File: config.mk
export PLATFORM = asap7
export DESIGN_NAME = ex_hazard_alu
export DESIGN_NICKNAME = d
export VERILOG_FILES = /design/src/rtl/ex_hazard_alu.sv
export SDC_FILE = /design/constraint.sdc
export NUM_CORES = 1
export LEC_CHECK = 0
export BUFFER_PORTS_ARGS = -buffer_cell BUFx2_ASAP7_75t_R
export CORE_MARGIN = 2
export CORE_UTILIZATION = 50
export CORNER = BC
export CTS_CLUSTER_DIAMETER = 8
export DETAILED_ROUTE_END_ITERATION = 8
export HOLD_SLACK_MARGIN = 8.0
export PLACE_DENSITY = 0.69
export SLEW_MARGIN = 30
export SYNTH_ARGS = -nofsm -noshare
export SYNTH_HDL_FRONTEND = slang
export SYNTH_SLANG_ARGS = --single-unit
export TNS_END_PERCENT = 20
File: constraint.sdc
# times in ps, capacitances in fF
create_clock -name clock -period 1930 [get_ports clock]
set_input_delay 386 -clock clock [delete_from_list [all_inputs] [get_ports clock]]
set_output_delay 386 -clock clock [all_outputs]
set_load 1 [all_outputs]
File: src/rtl/ex_hazard_alu.sv
// Execute-stage core: operand forwarding, load-use/branch hazard control and the ALU.
// All outputs are combinational except the registered {N,Z,C,V} status flags.
module ex_hazard_alu #(
  parameter int W  = 32,
  parameter int RW = 4
) (
  input  logic          clock,
  input  logic          reset,
  input  logic [4:0]    alu_op,
  input  logic          alu_src,
  input  logic [W-1:0]  id_ex_data_a,
  input  logic [W-1:0]  id_ex_data_b,
  input  logic [W-1:0]  imm,
  input  logic [RW-1:0] id_ex_ra,
  input  logic [RW-1:0] id_ex_rb,
  input  logic          ex_mem_reg_write,
  input  logic [RW-1:0] ex_mem_rd,
  input  logic [W-1:0]  ex_mem_alu,
  input  logic          mem_wb_reg_write,
  input  logic [RW-1:0] mem_wb_rd,
  input  logic [W-1:0]  wb_data,
  input  logic          id_ex_mem_read,
  input  logic [RW-1:0] id_ex_rd,
  input  logic [RW-1:0] if_id_ra,
  input  logic [RW-1:0] if_id_rb,
  input  logic          branch_taken,
  output logic [1:0]    forward_a,
  output logic [1:0]    forward_b,
  output logic [W-1:0]  alu_out,
  output logic          zero,
  output logic          enable_pc,
  output logic          bubble_sel,
  output logic [3:0]    flags_q
);

  localparam int SW = $clog2(W);

  localparam logic [1:0] FWD_IDEX  = 2'b00;
  localparam logic [1:0] FWD_WB    = 2'b01;
  localparam logic [1:0] FWD_EXMEM = 2'b10;

  localparam logic [4:0] OP_ADD  = 5'b00000;
  localparam logic [4:0] OP_SUB  = 5'b00001;
  localparam logic [4:0] OP_AND  = 5'b00010;
  localparam logic [4:0] OP_OR   = 5'b00011;
  localparam logic [4:0] OP_XOR  = 5'b00100;
  localparam logic [4:0] OP_NOT  = 5'b00101;
  localparam logic [4:0] OP_SLL  = 5'b00110;
  localparam logic [4:0] OP_SRL  = 5'b00111;
  localparam logic [4:0] OP_SRA  = 5'b01000;
  localparam logic [4:0] OP_SLT  = 5'b01001;
  localparam logic [4:0] OP_SLTU = 5'b01010;
  localparam logic [4:0] OP_PASB = 5'b01011;
  localparam logic [4:0] OP_PASA = 5'b01100;
  localparam logic [4:0] OP_INC  = 5'b01101;
  localparam logic [4:0] OP_DEC  = 5'b01110;
  localparam logic [4:0] OP_JMP  = 5'b01111;

  logic [W-1:0]  op_a;
  logic [W-1:0]  fwd_b_val;
  logic [W-1:0]  op_b;
  logic [SW-1:0] shamt;
  logic [W-1:0]  add_rhs;
  logic          add_cin;
  logic [W:0]    add_res;
  logic          arith_op;
  logic          flag_n;
  logic          flag_c;
  logic          flag_v;
  logic          load_use;
  logic [3:0]    flags_d;

  // ex_mem is the younger producer, so it outranks mem_wb
  always_comb begin
    forward_a = FWD_IDEX;
    if (ex_mem_reg_write && (ex_mem_rd == id_ex_ra))
      forward_a = FWD_EXMEM;
    else if (mem_wb_reg_write && (mem_wb_rd == id_ex_ra))
      forward_a = FWD_WB;

    forward_b = FWD_IDEX;
    if (!alu_src) begin
      if (ex_mem_reg_write && (ex_mem_rd == id_ex_rb))
        forward_b = FWD_EXMEM;
      else if (mem_wb_reg_write && (mem_wb_rd == id_ex_rb))
        forward_b = FWD_WB;
    end
  end

  always_comb begin
    case (forward_a)
      FWD_EXMEM: op_a = ex_mem_alu;
      FWD_WB:    op_a = wb_data;
      default:   op_a = id_ex_data_a;
    endcase

    case (forward_b)
      FWD_EXMEM: fwd_b_val = ex_mem_alu;
      FWD_WB:    fwd_b_val = wb_data;
      default:   fwd_b_val = id_ex_data_b;
    endcase

    op_b  = alu_src ? imm : fwd_b_val;
    shamt = op_b[SW-1:0];
  end

  // One shared adder: SUB/DEC add the complement plus one, so carry-out is no-borrow
  always_comb begin
    add_rhs  = op_b;
    add_cin  = 1'b0;
    arith_op = 1'b1;
    case (alu_op)
      OP_ADD: begin
        add_rhs = op_b;
        add_cin = 1'b0;
      end
      OP_SUB: begin
        add_rhs = ~op_b;
        add_cin = 1'b1;
      end
      OP_INC: begin
        add_rhs = '0;
        add_cin = 1'b1;
      end
      OP_DEC: begin
        add_rhs = ~({{(W-1){1'b0}}, 1'b1});
        add_cin = 1'b1;
      end
      default: arith_op = 1'b0;
    endcase
    add_res = {1'b0, op_a} + {1'b0, add_rhs} + {{W{1'b0}}, add_cin};
  end

  always_comb begin
    alu_out = '0;
    case (alu_op)
      OP_ADD, OP_SUB, OP_INC, OP_DEC: alu_out = add_res[W-1:0];
      OP_AND:  alu_out = op_a & op_b;
      OP_OR:   alu_out = op_a | op_b;
      OP_XOR:  alu_out = op_a ^ op_b;
      OP_NOT:  alu_out = ~op_a;
      OP_SLL:  alu_out = op_a << shamt;
      OP_SRL:  alu_out = op_a >> shamt;
      OP_SRA:  alu_out = $signed(op_a) >>> shamt;
      OP_SLT:  alu_out = {{(W-1){1'b0}}, ($signed(op_a) < $signed(op_b))};
      OP_SLTU: alu_out = {{(W-1){1'b0}}, (op_a < op_b)};
      OP_PASB: alu_out = op_b;
      OP_PASA: alu_out = op_a;
      OP_JMP:  alu_out = op_a;
      default: alu_out = '0;
    endcase

    zero = (alu_out == '0) || (alu_op == OP_JMP);
  end

  always_comb begin
    flag_n  = alu_out[W-1];
    flag_c  = arith_op & add_res[W];
    flag_v  = arith_op & (op_a[W-1] == add_rhs[W-1]) & (add_res[W-1] != op_a[W-1]);
    flags_d = {flag_n, zero, flag_c, flag_v};
  end

  // A taken branch flushes the stalled instruction anyway, so it overrides the stall
  always_comb begin
    load_use   = id_ex_mem_read && ((id_ex_rd == if_id_ra) || (id_ex_rd == if_id_rb));
    enable_pc  = branch_taken || !load_use;
    bubble_sel = branch_taken || load_use;
  end

  always_ff @(posedge clock) begin
    if (reset)
      flags_q <= 4'b0000;
    else
      flags_q <= flags_d;
  end

endmodule

==> run_results.csv, run 1 <==
group,metric,value,unit
worst_setup_path,worst_setup_path_start_kind,"input port",
run,maxCapViolCount,0,
pwr,power.density,1210,mW/mm^2
synthesis,postSynthAreaPerCell,0.107,um^2
sta,period_share,75.0,%
die,start_util,50.7,%
clock_tree,cts_tree,"built",
worst_setup_path,slowest_stage,"OR4x1",
placement,place_ws,507,ps
sta,min_period,1447,ps
synthesis,ys_ff_latch,4,
global_routing,grt_pass1_vias,18900,
sta,setup_viol,0,
worst_setup_path,worstPathMaxFanout,51,
clock_tree,clk_path_buf_depth,2,
drt,vias,23000,
clock_tree,cts_max_level,1,
die,core_area,424,um^2
drt,firstDrtPassIters,5,
sta,finalHoldViolCount,0,
placement,hpwl,6.78,mm
worst_setup_path,crit_type,"input port to primary output",
synthesis,synthArstFlopShare,0,%
layout,nets,2311,
layout,ff_latch_area,1.17,um^2
synthesis,synthesis.instances,2014,
worst_setup_path,critPathBufInv,3,
layout,regMostFlops,"flags_q",
layout,fillers,2354,
global_routing,overflow,0,
drt,finalWirelength,8.52,mm
synthesis,synth_area_leaders,"AO21x1, OA21x2, OR3x1",
placement,port_buffers,242,
drt,wl_per_cell,3.77,um
clock_tree,cts_setup_buffers,0,
layout,area_delta_synth_final,5.04,%
synthesis,yosys.area.top_type_share,7.77,%
die,die_width,24.7,um
global_routing,grt_max_degree,75,
min_path,hold-path-cell-count,3,
die,fp-row-count,76,
die,die-area,612,um^2
synthesis,ys_seq_area_share,0.542,%
synthesis,yosys.area.top_type,"AO21x1",
drt,drc,0,
sta,rsz0062_at_grt,"no",
die,dieHeight,24.7,um
layout,top_regs,"flags_q x4",
clock_tree,postCtsHoldBufs,0,
min_path,hold_end,"flags_q[2]$_SDFF_PP0_",
layout,drive_above_1_share,46.1,%
sta,setup_ws,483,ps
pwr,leakage,155,nW
clock_tree,cts_buffers,3,
synthesis,synthFlopType,"DFFHQNx1",
drt,postRouteAntennaNets,0,
sta,slew_viol_final,0,
worst_setup_path,critical_path.max_stage_delay,88,ps
global_routing,track_usage,15.5,%
layout,diodes,0,
clock_tree,cts_sinks,4,
clock_tree,clk_pin_slew_worst_paths,7,ps
synthesis,synth_area,215,um^2
clock_tree,ctsResizeCount,0,
pwr,power,273,uW
drt,drtIter0Drc,866,
pwr,irDropWorstVdd,0.369,mV
worst_setup_path,worstPathRequired,1544,ps
layout,multiInputGateArea,197,um^2
worst_setup_path,arrival,1061,ps
worst_setup_path,critical-path-top-delay-family,"simple AND/OR/NAND/NOR gates",
worst_setup_path,worstPathCellList,"BUFx2, INVx1, NAND3x2, OA21x2, OR4x1, AND2x2, NOR2x1, AO21x1, FAx1, OR2x2, OA211x2, OAI21x1, AOI211x1, OA211x2, OR4x1, OR2x2, OR5x1, OR5x1, OR5x1, OAI22x1, BUFx2",
layout,largest_reg_flops,4,
sta,tightest_slew,195,ps
placement,place_congestion,0.803,
worst_setup_path,endpoint_kind,"primary output",
worst_setup_path,crit_start,"alu_src",
min_path,min_from,"reset",
sta,setup-tns-final,0,ps
sta,max-slew-margin-rel,39.0,%
status,status,"completed",
die,io_pins,243,
min_path,min_path_type,"input port to flip-flop",
worst_setup_path,crit_top_cell,"OR5x1",
global_routing,grt_pass1_wl,11.8,mm
sta,fmax,691,MHz
synthesis,syn_nets,2216,
synthesis,yosysWarnings,1,
synthesis,synth.distinct_cells,53,
clock_tree,cts_root_buf,"BUFx4",
drt,vias_per_cell,10.2,
-- layout make-up --
type,instances,share of cell area (%)
timing repair buffer,252,8.30
sequential,4,0.516
multi-input combinational,1761,87.4
clock buffer,3,0.136
tap,152,1.96
inverter,87,1.70
-- cells in the mapped netlist, types with 4 or more instances --
| cell | count |
|---|---|
| DFFHQNx1 | 4 |
| OA31x2 | 28 |
| NAND3x1 | 5 |
| AO22x1 | 14 |
| AO221x1 | 69 |
| AND3x1 | 135 |
| AO32x1 | 22 |
| AO222x2 | 6 |
| BUFx3 | 13 |
| AO211x2 | 18 |
| NOR2x1 | 56 |
| BUFx4f | 5 |
| OAI22x1 | 6 |
| OAI21x1 | 62 |
| XNOR2x2 | 51 |
| OR3x1 | 148 |
| AOI21x1 | 56 |
| BUFx2 | 138 |
| OA33x2 | 9 |
| OA22x2 | 24 |
| OR2x2 | 81 |
| NAND2x1 | 93 |
| AOI211x1 | 31 |
| AND5x1 | 5 |
| AND4x1 | 47 |
| OR4x1 | 60 |
| BUFx6f | 6 |
| OA211x2 | 94 |
| AO31x2 | 27 |
| MAJx2 | 39 |
| AO21x1 | 191 |
| AND2x2 | 146 |
| AOI22x1 | 17 |
| OA21x2 | 146 |
| XOR2x2 | 32 |
| OR5x1 | 13 |
| AOI221x1 | 9 |
| INVx1 | 85 |
-- cell usage in the layout, fill, tap and decap left out, types with 81 or more instances in the layout --
| cell | count |
|---|---|
| OR3x1 | 148 |
| AO21x1 | 191 |
| OA211x2 | 94 |
| NAND2x1 | 93 |
| OA21x2 | 146 |
| AND2x2 | 146 |
| AND3x1 | 135 |
| BUFx2 | 242 |
| OR2x2 | 81 |
| INVx1 | 85 |
-- worst max-delay path by stage --
stage,endpoint,cells after the start
after detailed placement,zero,22
final,zero,21
after CTS,zero,22
after floorplan,zero,22
after global routing,zero,22
after global placement,zero,22
-- report_power, final --
group | leakage [nW] | internal, mW | switching (mW)
registers | 0.656 | 0.00335 | 0.0000345
logic | 154 | 0.121 | 0.143
clock network | 0.228 | 0.00367 | 0.00117
total | 155 | 0.128 | 0.145
-- cells by family (layout without fill, tap and decap cells) --
family / count (synthesis) / after routing / synth area share, %
buffers and inverters: 249 / 342 / 7.67
DFF: 4 / 4 / 0.542
adders and majority gates: 41 / 41 / 2.57
xor gates and xnor gates: 85 / 85 / 6.35
AOI/OAI and AO/OA: 837 / 837 / 48.9
and+or+nand+nor: 798 / 798 / 34.0
-- per-layer routing --
metal  vias up  routed length [um]  track usage, %
M5          26                 502            5.09
M2       11800                2430            32.3
M6           0                  46           0.464
M3        2743                3740            29.2
M7           -                   0               0
M4         429                1800            9.14
M1        7938                   -               -
-- through the flow --
step / hold slack (ps) / util (%) / area [um^2] / std cells
floorplan: 391 / - / 215 / 2014
global placement: 407 / 53.1 / 225 / 2255
detailed placement: 407 / 53.1 / 225 / 2255
CTS: 372 / 53.2 / 226 / 2258
global route: 372 / 53.2 / 226 / 2259
finish: 372 / 53.2 / 226 / 2259
No activity file was read; power rests on OpenSTA's default activity.
==> run 2: changes to the inputs <==
==> constraint.sdc (replaced) <==
# times in ps, capacitances in fF
create_clock -name clock -period 1490 [get_ports clock]
set_input_delay 298 -clock clock [delete_from_list [all_inputs] [get_ports clock]]
set_output_delay 298 -clock clock [all_outputs]
set_load 1 [all_outputs]
==> run 2 against run 1 <==
Against the previous run: global-route usage is 0.092 points higher; flip-flop and latch count unchanged; critical path depth is 2 lower; non-clock buffer count stayed put; clock power up 30%; worst setup slack worse by 310 ps; combinational power rose by 30%; sequential share of layout area unchanged; first-iteration DRC count down 1.2%; final cell count stayed put; via count increased by 0.27%; routed wire length up 0.16%; critical path type unchanged; largest power group unchanged; highest routed layer is now M7.
==> run_results.csv, run 2 (synthesis results as in run 1) <==
group,metric,value,unit
status,status,"completed",
clock_tree,cts_buffers,3,
clock_tree,cts_tree,"built",
sta,whs,285,ps
global_routing,grt_max_degree,68,
layout,final_common_cell,"BUFx2",
min_path,min_from,"reset",
layout,fin_util,53.2,%
drt,finalWirelength,8.54,mm
placement,place_congestion,0.825,
pwr,power,354,uW
layout,layout_common_cells,"BUFx2, AO21x1, OR3x1",
layout,multiInputGateArea,197,um^2
sta,max-slew-margin-rel,33.4,%
pwr,irDropWorstVdd,0.470,mV
sta,fmax,756,MHz
run,maxCapViolCount,0,
min_path,min_path_type,"input port to flip-flop",
drt,vias_per_cell,10.2,
layout,fillers,2395,
sta,finalHoldViolCount,0,
clock_tree,clk_path_buf_depth,2,
sta,slew_viol_final,0,
sta,period_share,88.7,%
worst_setup_path,arrival,1024,ps
die,fp-row-count,76,
layout,drive_above_1_share,46.1,%
layout,area_delta_synth_final,5.04,%
global_routing,track_usage,15.6,%
clock_tree,cts_root_buf,"BUFx4",
drt,postRouteAntennaNets,0,
worst_setup_path,worstPathMaxFanout,44,
sta,setup_viol,0,
layout,nets,2311,
pwr,leakage,155,nW
global_routing,overflow,0,
sta,setup-tns-final,0,ps
worst_setup_path,worst_setup_path_start_kind,"input port",
die,start_util,50.7,%
drt,firstDrtPassIters,5,
global_routing,grt_pass1_wl,11.9,mm
pwr,power.density,1570,mW/mm^2
die,core_area,424,um^2
layout,finalInstanceArea,226,um^2
die,io_pins,243,
layout,regMostFlops,"flags_q",
worst_setup_path,worstPathRequired,1192,ps
layout,ff_latch_area,1.17,um^2
worst_setup_path,slowest_stage,"NAND2x1",
global_routing,grt_pass1_vias,19200,
clock_tree,clk_pin_slew_worst_paths,7,ps
min_path,hold-path-cell-count,3,
placement,port_buffers,242,
sta,setup_ws,168,ps
placement,place_inst,2254,
drt,vias,23000,
clock_tree,cts_sinks,4,
clock_tree,cts_max_level,1,
layout,final_cells,2259,
sta,rsz0062_at_grt,"no",
worst_setup_path,critical_path.max_stage_delay,101,ps
worst_setup_path,crit_type,"input port to primary output",
die,die-area,612,um^2
min_path,hold_end,"flags_q[2]$_SDFF_PP0_",
pwr,comb_power_share,97.0,%
layout,largest_reg_flops,4,
clock_tree,cts_setup_buffers,0,
pwr,p_sw,188,uW
worst_setup_path,endpoint_kind,"primary output",
clock_tree,ctsResizeCount,0,
drt,drc,0,
die,dieHeight,24.7,um
drt,drtIter0Drc,856,
pwr,internal_power,166,uW
worst_setup_path,worstPathCellList,"BUFx2, INVx1, BUFx3, NAND3x2, BUFx3, OA21x2, OR4x1, NAND2x1, AOI211x1, AO31x2, AO21x1, AND4x1, OR3x1, OR4x1, OR4x1, OR5x1, OR5x1, OAI22x1, BUFx2",
layout,top_regs,"flags_q x4",
sta,tightest_slew,213,ps
sta,min_period,1322,ps
pwr,power_frac_seq,1.2,%
drt,wl_per_cell,3.78,um
pwr,switching_share,53.0,%
clock_tree,postCtsHoldBufs,0,
pwr,clkPwrFrac,1.8,%
placement,placed_cell_area,225,um^2
worst_setup_path,crit_top_cell,"OR4x1",
layout,diodes,0,
placement,hpwl,6.87,mm
placement,place_ws,200,ps
die,die_width,24.7,um
==> run 2: cell types whose count changed in the layout (fill, tap and decap cells not counted) <==
cell     before  now
BUFx10        0    2
BUFx16f       1    0
BUFx3         9    8
==> run 2: final cells by class <==
class                           count  area share, %
Tap cell                          152           1.96
Inverter                           87           1.70
Multi-Input combinational cell   1761           87.4
Timing Repair Buffer              252           8.30
Clock buffer                        3          0.136
Sequential cell                     4          0.516
==> run 2: how the worst max path moves through the flow <==
stage | from | to | slack [ps] | cells after the start
after global routing | alu_src | zero | 167 | 19
final | alu_src | zero | 168 | 19
after detailed placement | alu_src | zero | 200 | 19
after CTS | alu_src | zero | 202 | 19
after global placement | alu_src | zero | 211 | 19
after floorplan | ex_mem_rd[3] | zero | 418 | 22
==> run 2: worst max-delay path: cells and delay by family <==
family          cells  cell delay, ps
buf+inv             5             168
simple gates        9             347
compound gates      5             160
==> run 2: layer usage <==
| metal | wire length, um | GRT usage, % | vias to the layer above |
|---|---|---|---|
| M7 | 11 | 0.119 | - |
| M6 | 15 | 0 | 4 |
| M5 | 476 | 5.00 | 20 |
| M4 | 1830 | 9.23 | 320 |
| M3 | 3750 | 29.6 | 2760 |
| M2 | 2450 | 32.5 | 12000 |
| M1 | - | - | 7938 |
==> run 2: power groups by stage <==
stage	Combinational (mW)	Sequential, mW	Clock (mW)
floorplan	0.280	0.00447	0
global placement	0.333	0.00448	0
detailed placement	0.335	0.00449	0
CTS	0.336	0.00440	0.00637
global route	0.350	0.00440	0.00667
finish	0.344	0.00440	0.00630
==> run 3: changes to the inputs <==
==> constraint.sdc (replaced) <==
# times in ps, capacitances in fF
create_clock -name clock -period 1570 [get_ports clock]
set_input_delay 314 -clock clock [delete_from_list [all_inputs] [get_ports clock]]
set_output_delay 314 -clock clock [all_outputs]
set_load 1 [all_outputs]
==> run 3 against run 2 <==
Against the previous run: first-iteration DRC count decreased by 13%; sequential share of layout area about the same; routed wire length about the same; critical endpoint unchanged; largest power group unchanged.
==> run_results.csv, run 3 (synthesis results as in run 1) <==
group,metric,value,unit
worst_setup_path,crit_top_cell,"OR5x1",
sta,slew_viol_final,0,
layout,nets,2310,
pwr,power.density,1480,mW/mm^2
sta,setup-tns-final,0,ps
drt,wl_m4,1.75,mm
clock_tree,cts_sinks,4,
layout,layout_common_cells,"BUFx2, AO21x1, OR3x1",
drt,drc,0,
worst_setup_path,worstPathCellList,"BUFx2, INVx1, NAND3x2, OA21x2, OR4x1, AND2x2, NOR2x1, AO21x1, FAx1, FAx1, INVx1, AO31x2, AO31x2, XNOR2x2, AO221x1, AO21x1, OR3x1, OR5x1, OR5x1, OR5x1, OAI22x1, BUFx2",
layout,top_regs,"flags_q x4",
clock_tree,clk_pin_slew_worst_paths,7,ps
clock_tree,cts_tree,"built",
clock_tree,cts_max_level,1,
worst_setup_path,critical_path.max_stage_delay,105,ps
drt,firstDrtPassIters,4,
sta,max-slew-margin-rel,31.0,%
layout,drive_above_1_share,46.1,%
die,fp-row-count,76,
pwr,power,335,uW
worst_setup_path,slowest_stage,"NAND3x2",
placement,hpwl,6.82,mm
pwr,irDropWorstVdd,0.437,mV
clock_tree,clk_path_buf_depth,2,
global_routing,grt_pass1_wl,12.0,mm
clock_tree,postCtsHoldBufs,0,
clock_tree,cts_setup_buffers,0,
worst_setup_path,crit_start,"alu_src",
drt,wl_m3,3.75,mm
sta,tightest_slew,221,ps
drt,wl_per_cell,3.78,um
worst_setup_path,critical-path-top-delay-family,"simple AND/OR/NAND/NOR gates",
drt,m2Wirelength,2.54,mm
die,die-area,612,um^2
min_path,min_from,"reset",
worst_setup_path,worstPathMaxFanout,51,
run,maxCapViolCount,0,
die,die_width,24.7,um
clock_tree,cts_root_buf,"BUFx4",
status,status,"completed",
drt,finalWirelength,8.54,mm
sta,rsz0062_at_grt,"no",
drt,postRouteAntennaNets,0,
worst_setup_path,critPathBufInv,4,
die,core_area,424,um^2
global_routing,grt_max_degree,68,
layout,largest_reg_flops,4,
placement,place_congestion,0.809,
sta,setup_ws,172,ps
layout,fillers,2416,
die,start_util,50.7,%
worst_setup_path,worst_setup_path_start_kind,"input port",
sta,setup_viol,0,
worst_setup_path,crit_type,"input port to primary output",
clock_tree,ctsResizeCount,0,
layout,final_common_cell,"BUFx2",
sta,fmax,715,MHz
worst_setup_path,worstPathRequired,1256,ps
sta,min_period,1398,ps
layout,area_delta_synth_final,4.99,%
die,dieHeight,24.7,um
placement,place_ws,192,ps
global_routing,overflow,0,
layout,regMostFlops,"flags_q",
sta,finalHoldViolCount,0,
global_routing,track_usage,15.6,%
clock_tree,cts_buffers,3,
layout,diodes,0,
min_path,min_path_type,"input port to flip-flop",
sta,period_share,89.0,%
drt,drtIter0Drc,743,
global_routing,grt_pass1_vias,19100,
drt,vias_per_cell,10.1,
placement,port_buffers,242,
pwr,leakage,155,nW
worst_setup_path,endpoint_kind,"primary output",
drt,top_layer_used,"M7",
die,io_pins,243,
drt,vias,22800,
worst_setup_path,arrival,1084,ps
run 3: layer usage:
layer  vias up  global-route usage (%)
M1        7937                       -
M2       12100                    32.5
M3        2472                    29.4
M4         330                    9.46
M5          18                    5.13
M6           6                   0.118
M7           -                   0.228
run 3: area by class of cell:
class / count / area, um^2 / area share (%)
clock buffers: 3 / 0.306 / 0.136
inverters: 87 / 3.85 / 1.70
multi-input cells: 1761 / 197 / 87.4
flip-flops and latches: 4 / 1.17 / 0.516
well taps: 152 / 4.43 / 1.96
repair buffers: 251 / 18.7 / 8.26
run 3: power breakdown:
| part | internal [mW] | switching (mW) | leakage [nW] |
|---|---|---|---|
| sequential | 0.00412 | 0.0000450 | 0.656 |
| clock | 0.00452 | 0.00145 | 0.228 |
| combinational | 0.149 | 0.176 | 154 |
| total | 0.158 | 0.177 | 155 |
run 3: path summary, 6_finish.rpt:
check	cells past startpoint	end	slack (ps)
worst max-delay path	22	zero	172
worst min-delay path	3	flags_q[2]$_SDFF_PP0_	301
run 3: metrics by stage:
stage,util [%],cells,hold slack [ps],instance area [um^2]
after floorplan,-,2014,319,215
after global placement,53.1,2253,336,225
after detailed placement,53.2,2255,336,226
after CTS,53.2,2258,302,226
after global routing,53.2,2258,302,226
final,53.2,2258,301,226
